## config.mk

```make
export PLATFORM = asap7
export DESIGN_NAME = traffic_lights
export DESIGN_NICKNAME = d
export VERILOG_FILES = /design/src/rtl/traffic_lights.sv
export SDC_FILE = /design/constraint.sdc
export NUM_CORES = 1
export LEC_CHECK = 0
export BUFFER_PORTS_ARGS = -buffer_cell BUFx2_ASAP7_75t_R
export CORE_UTILIZATION = 45
export CORNER = WC
export CTS_CLUSTER_DIAMETER = 20
export DETAILED_ROUTE_END_ITERATION = 16
export PLACE_DENSITY = 0.71
export SLEW_MARGIN = 20
export SYNTH_ARGS = -nofsm -noshare
export SYNTH_HDL_FRONTEND = slang
export SYNTH_SLANG_ARGS = --single-unit
```

## constraint.sdc

```tcl
# times in ps, capacitances in fF
create_clock -name clk -period 490 [get_ports clk]
set_clock_uncertainty 15 [all_clocks]
set_input_delay 98 -clock clk [delete_from_list [all_inputs] [get_ports clk]]
set_output_delay 98 -clock clk [all_outputs]
set_load 5 [all_outputs]
```

## src/rtl/traffic_lights.sv

```systemverilog
// Four-road traffic light controller: round-robin green allocation driven by
// stop-line/queue sensors, with start pulses to an external phase timer.
module traffic_lights (
  input  logic       clk,
  input  logic       rst_n,
  input  logic       i_sensor_1_1,
  input  logic       i_sensor_2_1,
  input  logic       i_sensor_3_1,
  input  logic       i_sensor_4_1,
  input  logic       i_sensor_1_5,
  input  logic       i_sensor_2_5,
  input  logic       i_sensor_3_5,
  input  logic       i_sensor_4_5,
  input  logic       counter_done,
  output logic       short_counter,
  output logic       long_counter,
  output logic [3:0] current_state
);

  typedef enum logic [3:0] {
    IDLE = 4'd0,
    G1   = 4'd1,
    Y1   = 4'd2,
    G2   = 4'd3,
    Y2   = 4'd4,
    G3   = 4'd5,
    Y3   = 4'd6,
    G4   = 4'd7,
    Y4   = 4'd8
  } state_t;

  state_t     state_reg, state_next;
  logic [1:0] last_reg, last_next;
  logic       short_reg, short_next;
  logic       long_reg, long_next;

  logic [3:0] req;
  logic [3:0] heavy;
  logic [3:0] state_minus_one;
  logic [1:0] cur_road;
  logic [1:0] scan_base;
  logic [1:0] scan_idx;
  logic [1:0] pick;
  logic       pick_valid;
  state_t     pick_green;

  // Road indices are 0..3 internally (road N is index N-1).
  assign req   = {i_sensor_4_1 | i_sensor_4_5, i_sensor_3_1 | i_sensor_3_5,
                  i_sensor_2_1 | i_sensor_2_5, i_sensor_1_1 | i_sensor_1_5};
  assign heavy = {i_sensor_4_5, i_sensor_3_5, i_sensor_2_5, i_sensor_1_5};

  // Green code of road i is 2i+1 and yellow is 2i+2, so (code-1)>>1 recovers i.
  assign state_minus_one = state_reg - 4'd1;
  assign cur_road        = state_minus_one[2:1];

  // In a yellow phase the road being served becomes the scan origin.
  assign scan_base  = (state_reg == IDLE) ? last_reg : cur_road;
  assign pick_green = state_t'({1'b0, pick, 1'b1});

  // Cyclic scan: the origin road itself is visited last (k = 4 wraps to it).
  always_comb begin
    pick_valid = 1'b0;
    pick       = scan_base;
    scan_idx   = scan_base;
    for (int k = 1; k <= 4; k++) begin
      scan_idx = scan_base + k[1:0];
      if (!pick_valid && req[scan_idx]) begin
        pick_valid = 1'b1;
        pick       = scan_idx;
      end
    end
  end

  always_comb begin
    state_next = state_reg;
    last_next  = last_reg;
    short_next = 1'b0;
    long_next  = 1'b0;
    case (state_reg)
      IDLE: begin
        if (pick_valid) begin
          state_next = pick_green;
          long_next  = heavy[pick];
          short_next = !heavy[pick];
        end
      end
      G1, G2, G3, G4: begin
        if (counter_done) begin
          state_next = state_t'(state_reg + 4'd1);
          short_next = 1'b1;
        end
      end
      Y1, Y2, Y3, Y4: begin
        if (counter_done) begin
          last_next = cur_road;
          if (pick_valid) begin
            state_next = pick_green;
            long_next  = heavy[pick];
            short_next = !heavy[pick];
          end else begin
            state_next = IDLE;
          end
        end
      end
      default: begin
        state_next = IDLE;
      end
    endcase
  end

  always_ff @(posedge clk or negedge rst_n) begin
    if (!rst_n) begin
      state_reg <= IDLE;
      last_reg  <= 2'd3;
      short_reg <= 1'b0;
      long_reg  <= 1'b0;
    end else begin
      state_reg <= state_next;
      last_reg  <= last_next;
      short_reg <= short_next;
      long_reg  <= long_next;
    end
  end

  assign current_state = state_reg;
  assign short_counter = short_reg;
  assign long_counter  = long_reg;

endmodule

```

==> flow_summary.json, run 1 <==
{
  "status": "finished, final reports clean",
  "route.layer.m2.wl_microns": 72,
  "yosysTopAreaCell": "DFFASRHQNx1",
  "dr.pass1.iters": 4,
  "fp.dieW_microns": 6.96,
  "async_reset_ff_frac": 1.00,
  "clock_path_buffers": 2,
  "htree_levels": 1,
  "netlist.area_leader.share": 0.274,
  "p_int_w": 0.0000896,
  "num_rows": 18,
  "path_max_fanout": 5,
  "cts_resized": 0,
  "hp-class": "in -> async",
  "final-seq-area_sq_um": 3.03,
  "setup_slack_ps": 25.1,
  "max_slew_margin": 0.753,
  "combPwrFrac": 0.761,
  "grt_use_total": 0.0559,
  "yosysWarnings": 1,
  "synth_cell_types": 31,
  "postCtsSetupRepairBufs": 0,
  "fp.dieArea_sq_um": 48.5,
  "place_ws_ps": 8.57,
  "fin_total_pwr_w": 0.000163,
  "num_vias": 907,
  "worst-r2r-setup-slack_ps": 25,
  "fmax_mhz": 2150,
  "hold_viol": 0,
  "grt_max_degree": 12,
  "grt_pass1_vias": 870,
  "synth_ff_type": "DFFASRHQNx1",
  "core_area_sq_um": 23.9,
  "area_growth_pct": 21.7,
  "yosys-top-cells-count": "INVx1, AND3x1, DFFASRHQNx1, NOR2x1",
  "syn_inst": 92,
  "synth.most_common_cell": "INVx1",
  "wl_per_cell_microns": 1.39,
  "post-route-period-util": 0.949,
  "start_util": 0.464,
  "wirelength_microns": 212,
  "required_ps": 498,
  "fill_cells": 114,
  "p_per_area_mw_per_mm2": 12100,
  "tightest_slew_ps": 79.0,
  "cts_sinks": 8,
  "rr_worst_depth": 7,
  "overflow": 0,
  "tns_ps": 0,
  "die_h_microns": 6.96,
  "hold_buffers": 0,
  "drtAntennaViolNets": 0,
  "synth_area_leaders": "DFFASRHQNx1, AND3x1, INVx1, NOR2x1, OA21x2",
  "drt_iter0_drc": 9,
  "cts_tree": "done",
  "nNetsFinal": 130,
  "finalSetupViolations": 0,
  "p_clk_frac": 0.057,
  "m3_wirelength_microns": 111,
  "syn-cell-area_sq_um": 11.1,
  "clkTransAtPathRegs_ps": 22,
  "cp-end-kind": "flop",
  "rsz0062_at_grt": "false",
  "viasPerCell": 5.93,
  "clk-insertion-delay-late_ps": 54,
  "root_buffer": "BUFx2",
  "crit_type": "reg -> reg",
  "grt_pass1_wl_microns": 352,
  "critPathLaunch": "current_state[0]$_DFFE_PN0P_",
  "route.m4.wl_microns": 15,
  "io_pins": 17,
  "cts_buffers": 3,
  "syn_avg_cell_area_sq_um": 0.120,
  "antenna_cells": 0,
  "report.final.slew_viol_count": 0,
  "r2r_start": "current_state[0]$_DFFE_PN0P_",
  "ys_ff_latch": 8,
  "p_seq_frac": 0.182,
  "drcViolationCount": 0,
  "highest_layer": "M5",
  "period_minus_slack_ps": 465,
  "p_switching_w": 0.0000738,
  "ys_seq_area_frac": 0.274,
  "multi_input_area_sq_um": 6.68,
  "io_buffers": 16,
  "hpwl_microns": 186,
  "drive_gt1_frac": 0.427,
  "max-cap-violations": 0,
  "gp_congestion": 0.509,
  "power_leakage_nw": 124,
  "netSwitchingFraction": 0.451,
  "cp-start-kind": "flop",
  "cp.arrival_ps": 473,
  "largest_register_ffs": 4,
  "vdd_ir_drop_max_uv": 4400
}
## kinds of logic after synthesis
| group | count (synthesis) | share of synthesized area |
|---|---|---|
| AOI/OAI and AO/OA | 22 | 0.236 |
| xor gates and xnor gates | 2 | 0.0289 |
| adders and majority gates | 2 | 0.0237 |
| buffers and inverters | 20 | 0.120 |
| DFF | 8 | 0.274 |
| other | 1 | 0.00395 |
| and+or+nand+nor | 37 | 0.314 |
## path summary, 6_finish.rpt
kind / endpoint
setup / recovery: long_counter$_DFF_PN0_
hold / removal: current_state[3]$_DFFE_PN0P_
setup reg to reg: long_counter$_DFF_PN0_
hold reg to reg: last_reg[0]$_DFFE_PN1P_
max in group asynchronous: last_reg[0]$_DFFE_PN1P_
min in group clk: current_state[3]$_DFFE_PN0P_
## worst max-delay path, stage by stage, from the launching register on
cell and delay (ps):
DFFASRHQNx1 118, XOR2x2 63, OR2x2 37, OA33x2 56, OR3x1 46, AND4x2 38
NAND2x1 21, OA211x2 39
## metrics by stage
stage,hold WS (ps),utilization,area [sq um],std cells
after global placement,86.4,0.556,13.3,150
after floorplan,40.2,-,11.4,99
after detailed placement,86.1,0.556,13.3,150
after CTS,25.8,0.565,13.5,153
after global routing,23.2,0.565,13.5,153
final,25.6,0.565,13.5,153
## cells in the final DEF, fill, tap and decap left out, types with 3 or more instances in the layout
master | synthesis | final
BUFx2 | 2 | 24
INVx1 | 13 | 13
AND3x1 | 8 | 8
DFFASRHQNx1 | 8 | 8
TIEHIx1 | 1 | 8
NOR2x1 | 6 | 6
AND2x2 | 5 | 5
OR3x1 | 5 | 5
AO21x1 | 5 | 5
OA21x2 | 5 | 5
NAND2x1 | 4 | 4
OR2x2 | 3 | 3
## per-layer routing
layer | vias to the layer above | track usage
M3 | 57 | 0.118
M4 | 14 | 0.00850
M6 | 0 | 0
M5 | 0 | 0.0365
M7 | - | 0
M1 | 362 | -
M2 | 474 | 0.110
## power groups by stage
stage	Clock, W	Combinational [W]	Sequential [W]
after global placement	0	0.000123	0.0000297
after CTS	0.00000942	0.000124	0.0000296
final	0.00000933	0.000124	0.0000297
after detailed placement	0	0.000124	0.0000299
after floorplan	0	0.000117	0.0000277
after global routing	0.0000102	0.000130	0.0000302
## layout make-up
class                   count  share of cell area
flip-flops and latches      8               0.225
well taps                  36              0.0778
repair buffers             21               0.114
tie cells                   8              0.0259
clock buffers               3              0.0162
multi-input cells          63               0.495
inverters                  14              0.0465
Note: power is estimated with default switching activity, not from simulation.
==> run 2, diff against run 1 <==
--- a/config.mk
+++ b/config.mk
@@ -5,12 +5,13 @@
 export SDC_FILE = /design/constraint.sdc
 export NUM_CORES = 1
 export LEC_CHECK = 0
+export ABC_AREA = 1
 export BUFFER_PORTS_ARGS = -buffer_cell BUFx2_ASAP7_75t_R
 export CORE_UTILIZATION = 45
 export CORNER = WC
 export CTS_CLUSTER_DIAMETER = 20
 export DETAILED_ROUTE_END_ITERATION = 16
-export PLACE_DENSITY = 0.71
+export PLACE_DENSITY = 0.64
 export SLEW_MARGIN = 20
 export SYNTH_ARGS = -nofsm -noshare
 export SYNTH_HDL_FRONTEND = slang
==> flow_summary.json, run 2 <==
{
  "max_slew_margin": 0.731,
  "worst-r2r-setup-slack_ps": -84,
  "antenna_cells": 0,
  "tightest_slew_ps": 86.2,
  "finalSetupViolations": 6,
  "clkTransAtPathRegs_ps": 25,
  "synth_ff_type": "DFFASRHQNx1",
  "cpPeakStageDelay_ps": 101,
  "dr.pass1.iters": 4,
  "worst_hold_slack_ps": 24.7,
  "cp_common_cell": "OAI21x1",
  "drt_iter0_drc": 53,
  "root_buffer": "BUFx2",
  "largest_register_ffs": 4,
  "failed_checks": "negative setup slack",
  "die_h_microns": 8.01,
  "cp-start-kind": "flop",
  "synth_comb_area_leader": "simple AND/OR/NAND/NOR gates",
  "area_growth_pct": 49.1,
  "r2r_start": "current_state[0]$_DFFE_PN0P_",
  "required_ps": 499,
  "synth-xor-area-share": 0.0206,
  "num_rows": 21,
  "grt_use_total": 0.0706,
  "setup_slack_ps": -84.0,
  "route.m4.wl_microns": 28,
  "synthSimpleGateAreaFrac": 0.369,
  "syn_avg_cell_area_sq_um": 0.112,
  "final-seq-area_sq_um": 3.03,
  "cts_sinks": 8,
  "syn_inst": 145,
  "synthAdderAreaFrac": 0,
  "fill_cells": 189,
  "overflow": 0,
  "crit_type": "reg -> reg",
  "final_cell_mix": "BUFx2, OAI21x1, NOR2x1",
  "clock_path_buffers": 2,
  "hpwl_microns": 287,
  "hold_viol": 0,
  "ys_seq_area_frac": 0.187,
  "yosysWarnings": 1,
  "ys_ff_latch": 8,
  "hp-class": "in -> async",
  "fp.dieW_microns": 8.01,
  "cts_buffers": 3,
  "highest_layer": "M5",
  "drcViolationCount": 0,
  "clk-insertion-delay-late_ps": 55,
  "multi_input_area_sq_um": 12.1,
  "start_util": 0.483,
  "path_max_fanout": 7,
  "cp.arrival_ps": 583,
  "route.layer.m2.wl_microns": 132,
  "io_pins": 17,
  "synth_compound_area_frac": 0.325,
  "gp_congestion": 0.518,
  "final_common_cell": "BUFx2",
  "fmax_mhz": 1740,
  "wl_per_cell_microns": 1.26,
  "netlist.area_leader.share": 0.187,
  "drtAntennaViolNets": 0,
  "period_minus_slack_ps": 574,
  "num_vias": 1456,
  "core_area_sq_um": 33.7,
  "grt_pass1_wl_microns": 601,
  "post-route-period-util": 1.17,
  "report.final.slew_viol_count": 0,
  "drive_gt1_frac": 0.462,
  "grt_pass1_vias": 1414,
  "yosysTopAreaCell": "DFFASRHQNx1",
  "wirelength_microns": 336,
  "crit_chain": "BUFx6f > NAND2x2 > NOR2x2 > BUFx6f > OAI21x1 > OAI21x1 > BUFx6f > OAI21x1 > NAND2x1 > OR3x2 > NAND2x2 > NAND2x2 > INVx4 > AOI21x1 > OAI21x1",
  "syn-cell-area_sq_um": 16.3,
  "grt_max_degree": 10,
  "cts_tree": "done",
  "cp-end-kind": "flop",
  "rsz0062_at_grt": "true",
  "max-cap-violations": 0,
  "yosys-top-cells-count": "OAI21x1, NOR2x1, INVx1, NAND2x1, AOI21x1",
  "async_reset_ff_frac": 1.00,
  "cp_slowest_cell": "DFFASRHQNx1",
  "nNetsFinal": 238,
  "fp.dieArea_sq_um": 64.2,
  "status": "complete, but fails checks",
  "synth_cell_types": 26,
  "viasPerCell": 5.45,
  "htree_levels": 1,
  "synth_area_leaders": "DFFASRHQNx1, OAI21x1, NOR2x1, NAND2x1, AOI21x1",
  "critPathLaunch": "current_state[0]$_DFFE_PN0P_",
  "io_buffers": 16,
  "synth.most_common_cell": "OAI21x1",
  "m3_wirelength_microns": 167
}
[run 2: cell types whose count changed in the layout (fill, tap and decap cells not counted), moves of 6 or more]
cell / change
INVx1: +6
NAND2x2: +8
BUFx6f: +9
BUFx3: +10
NOR2x2: +7
OAI21x1: +24
BUFx2: +33
AOI21x1: +9
NOR2x1: +14
NAND2x1: +8
[run 2: kinds of logic after synthesis]
kind of cell / count (synthesis)
AOI/OAI and AO/OA: 47
xor gates and xnor gates: 2
buffers and inverters: 27
DFF: 8
other: 1
and+or+nand+nor: 60
[run 2: worst paths after layout]
| path | end | depth (start not counted) |
|---|---|---|
| worst max-delay path | current_state[1]$_DFFE_PN0P_ | 15 |
| worst min-delay path | long_counter$_DFF_PN0_ | 1 |
| worst max register to register | current_state[1]$_DFFE_PN0P_ | 15 |
| min in group clk | short_counter$_DFF_PN0_ | 3 |
| max in group asynchronous | last_reg[0]$_DFFE_PN1P_ | 1 |
| worst min register to register | last_reg[1]$_DFFE_PN1P_ | 2 |
[run 2: critical path: cells and delay by family, from the launching register on]
family	cells	cell delay, ps
AOI/OAI and AO/OA	5	97
and+or+nand+nor	6	193
DFF	1	101
buffers and inverters	4	132
[run 2: cell type report]
cell class              count  share of cell area
tie cells                   8              0.0144
clock buffers               3             0.00903
flip-flops and latches      8               0.125
inverters                  24              0.0475
repair buffers             73               0.253
well taps                  42              0.0505
multi-input cells         109               0.501
[run 2: routing by layer]
metal | up-vias | GRT usage
M3 | 59 | 0.147
M7 | - | 0
M5 | 0 | 0.0138
M2 | 771 | 0.158
M1 | 618 | -
M6 | 0 | 0
M4 | 8 | 0.0239
[run 2: stage by stage]
stage | instance area (sq um) | cells | setup slack (ps) | utilization | setup TNS, ps
after global routing | 24.2 | 267 | -109 | 0.719 | -550
after floorplan | 16.7 | 152 | -90.3 | - | -497
after global placement | 22.6 | 253 | -82.4 | 0.671 | -420
after CTS | 24.1 | 266 | -85.5 | 0.716 | -444
after detailed placement | 22.6 | 253 | -90.2 | 0.671 | -477
final | 24.2 | 267 | -84.0 | 0.719 | -455
[run 2: what timing repair did]
action                                  4_1_cts  5_1_grt
hold buffers                                  0        0
endpoints found under the setup margin        6        6
gates resized for setup                      10        1
pin swaps                                    15        8
setup buffers                                10        1
hold endpoints to repair                      0        0
Power of run 2 is left out: the tool's default activity adds up to more than one toggle a clock period on the data nets, which glitch-free logic cannot reach.
==> run 3, diff against run 2 <==
--- a/config.mk
+++ b/config.mk
@@ -5,13 +5,12 @@
 export SDC_FILE = /design/constraint.sdc
 export NUM_CORES = 1
 export LEC_CHECK = 0
-export ABC_AREA = 1
 export BUFFER_PORTS_ARGS = -buffer_cell BUFx2_ASAP7_75t_R
 export CORE_UTILIZATION = 45
 export CORNER = WC
 export CTS_CLUSTER_DIAMETER = 20
 export DETAILED_ROUTE_END_ITERATION = 16
-export PLACE_DENSITY = 0.64
+export PLACE_DENSITY = 0.66
 export SLEW_MARGIN = 20
 export SYNTH_ARGS = -nofsm -noshare
 export SYNTH_HDL_FRONTEND = slang
==> flow_summary.json, run 3 (synthesis results as in run 1) <==
{
  "status": "finished, final reports clean",
  "start_util": 0.464,
  "critPathLaunch": "current_state[0]$_DFFE_PN0P_",
  "multi_input_area_sq_um": 6.68,
  "largest_register_ffs": 4,
  "post-route-period-util": 0.932,
  "tns_ps": 0,
  "cts_resized": 0,
  "route.layer.m2.wl_microns": 84,
  "cp-start-kind": "flop",
  "p_per_area_mw_per_mm2": 12100,
  "grt_pass1_wl_microns": 368,
  "clock_path_buffers": 2,
  "clkTransAtPathRegs_ps": 24,
  "viasPerCell": 5.91,
  "postCtsSetupRepairBufs": 0,
  "cp.arrival_ps": 467,
  "die_h_microns": 6.96,
  "max-cap-violations": 0,
  "setup_slack_ps": 33.2,
  "drtAntennaViolNets": 0,
  "period_minus_slack_ps": 457,
  "final_common_cell": "BUFx2",
  "gp_congestion": 0.475,
  "grt_max_degree": 11,
  "max_slew_margin": 0.776,
  "required_ps": 500,
  "clk-insertion-delay-late_ps": 55,
  "drcViolationCount": 0,
  "drive_gt1_frac": 0.427,
  "utilization": 0.565,
  "fp.dieW_microns": 6.96,
  "fill_cells": 148,
  "num_vias": 904,
  "route.m4.wl_microns": 20,
  "rsz0062_at_grt": "false",
  "wl_per_cell_microns": 1.39,
  "highest_layer": "M5",
  "m3_wirelength_microns": 101,
  "crit_chain": "XOR2x2 > OR2x2 > OA33x2 > OR3x1 > AND4x2 > NAND2x1 > OA211x2",
  "io_buffers": 16,
  "area_growth_pct": 21.7,
  "core_area_sq_um": 23.9,
  "cp-end-kind": "flop",
  "cpPeakStageDelay_ps": 112,
  "report.final.slew_viol_count": 0,
  "cts_sinks": 8,
  "finalSetupViolations": 0,
  "root_buffer": "BUFx2",
  "htree_levels": 1,
  "nNetsFinal": 130,
  "cts_buffers": 3,
  "worst_hold_slack_ps": 24.7,
  "fmax_mhz": 2190,
  "final_cell_mix": "BUFx2, INVx1, AND3x1, DFFASRHQNx1, TIEHIx1",
  "path_max_fanout": 5,
  "final-seq-area_sq_um": 3.03,
  "tightest_slew_ps": 71.8,
  "cts_tree": "done",
  "hpwl_microns": 180,
  "hp-class": "in -> async",
  "vdd_ir_drop_max_uv": 4290,
  "worst-r2r-setup-slack_ps": 33,
  "dr.pass1.iters": 2,
  "overflow": 0,
  "hold_viol": 0,
  "r2r_start": "current_state[0]$_DFFE_PN0P_",
  "grt_pass1_vias": 889,
  "power_leakage_nw": 124,
  "wirelength_microns": 213,
  "cp_slowest_cell": "DFFASRHQNx1",
  "worst_r2r_endpoint": "long_counter$_DFF_PN0_",
  "rr_worst_depth": 7,
  "io_pins": 17,
  "antenna_cells": 0,
  "num_rows": 18,
  "grt_use_total": 0.0575,
  "hold_buffers": 0,
  "drt_iter0_drc": 26,
  "fp.dieArea_sq_um": 48.5,
  "place_ws_ps": 5.95,
  "crit_type": "reg -> reg"
}
-- run 3: changes by cell type in the layout (fill, tap and decap cells not counted), moves of 9 or more --
cell / before / now
BUFx6f: 9 / 0
NOR2x1: 20 / 6
OAI21x1: 26 / 2
BUFx3: 10 / 0
BUFx2: 57 / 24
AOI21x1: 10 / 1
-- run 3: where the power goes --
part            total [W]  internal, W  switching (W)  leakage [nW]
logic            0.000124    0.0000607      0.0000630           103
clock network  0.00000977   0.00000486     0.00000491          2.83
registers       0.0000296    0.0000240     0.00000559          18.0
-- run 3: layer usage --
| layer | global-route usage | vias to the layer above |
|---|---|---|
| M5 | 0.0209 | 0 |
| M2 | 0.125 | 467 |
| M6 | 0 | 0 |
| M7 | 0 | - |
| M3 | 0.116 | 64 |
| M1 | - | 362 |
| M4 | 0.0179 | 11 |
-- run 3: area by class of cell --
| type | instances | share of cell area |
|---|---|---|
| clock buffer | 3 | 0.0162 |
| inverter | 14 | 0.0465 |
| multi-input combinational | 63 | 0.495 |
| sequential | 8 | 0.225 |
| tap | 36 | 0.0778 |
| tie | 8 | 0.0259 |
| timing repair buffer | 21 | 0.114 |
-- run 3: stage by stage --
step,std cells,total power [W],cell area (sq um)
3_5_place_dp,150,0.000154,13.3
4_1_cts,153,0.000164,13.5
5_1_grt,153,0.000171,13.5
6_report,153,0.000163,13.5
2_1_floorplan,99,0.000145,11.4
3_3_place_gp,150,0.000153,13.3
-- run 3: how the worst max path moves through the flow --
stage / slack, ps / cells past startpoint / to
floorplan: 18 / 9 / long_counter$_DFF_PN0_
global placement: 9 / 7 / current_state[2]$_DFFE_PN0P_
detailed placement: 6 / 7 / current_state[2]$_DFFE_PN0P_
CTS: 32 / 7 / long_counter$_DFF_PN0_
global route: 19 / 7 / long_counter$_DFF_PN0_
finish: 33 / 7 / long_counter$_DFF_PN0_
-- run 3: critical path: cells and delay by family, from the launching register on --
kind             cells  cell delay (ps)
XOR/XNOR             1               60
AND/OR/NAND/NOR      4              142
flip-flops           1              112
AO/OA/AOI/OAI        2               96
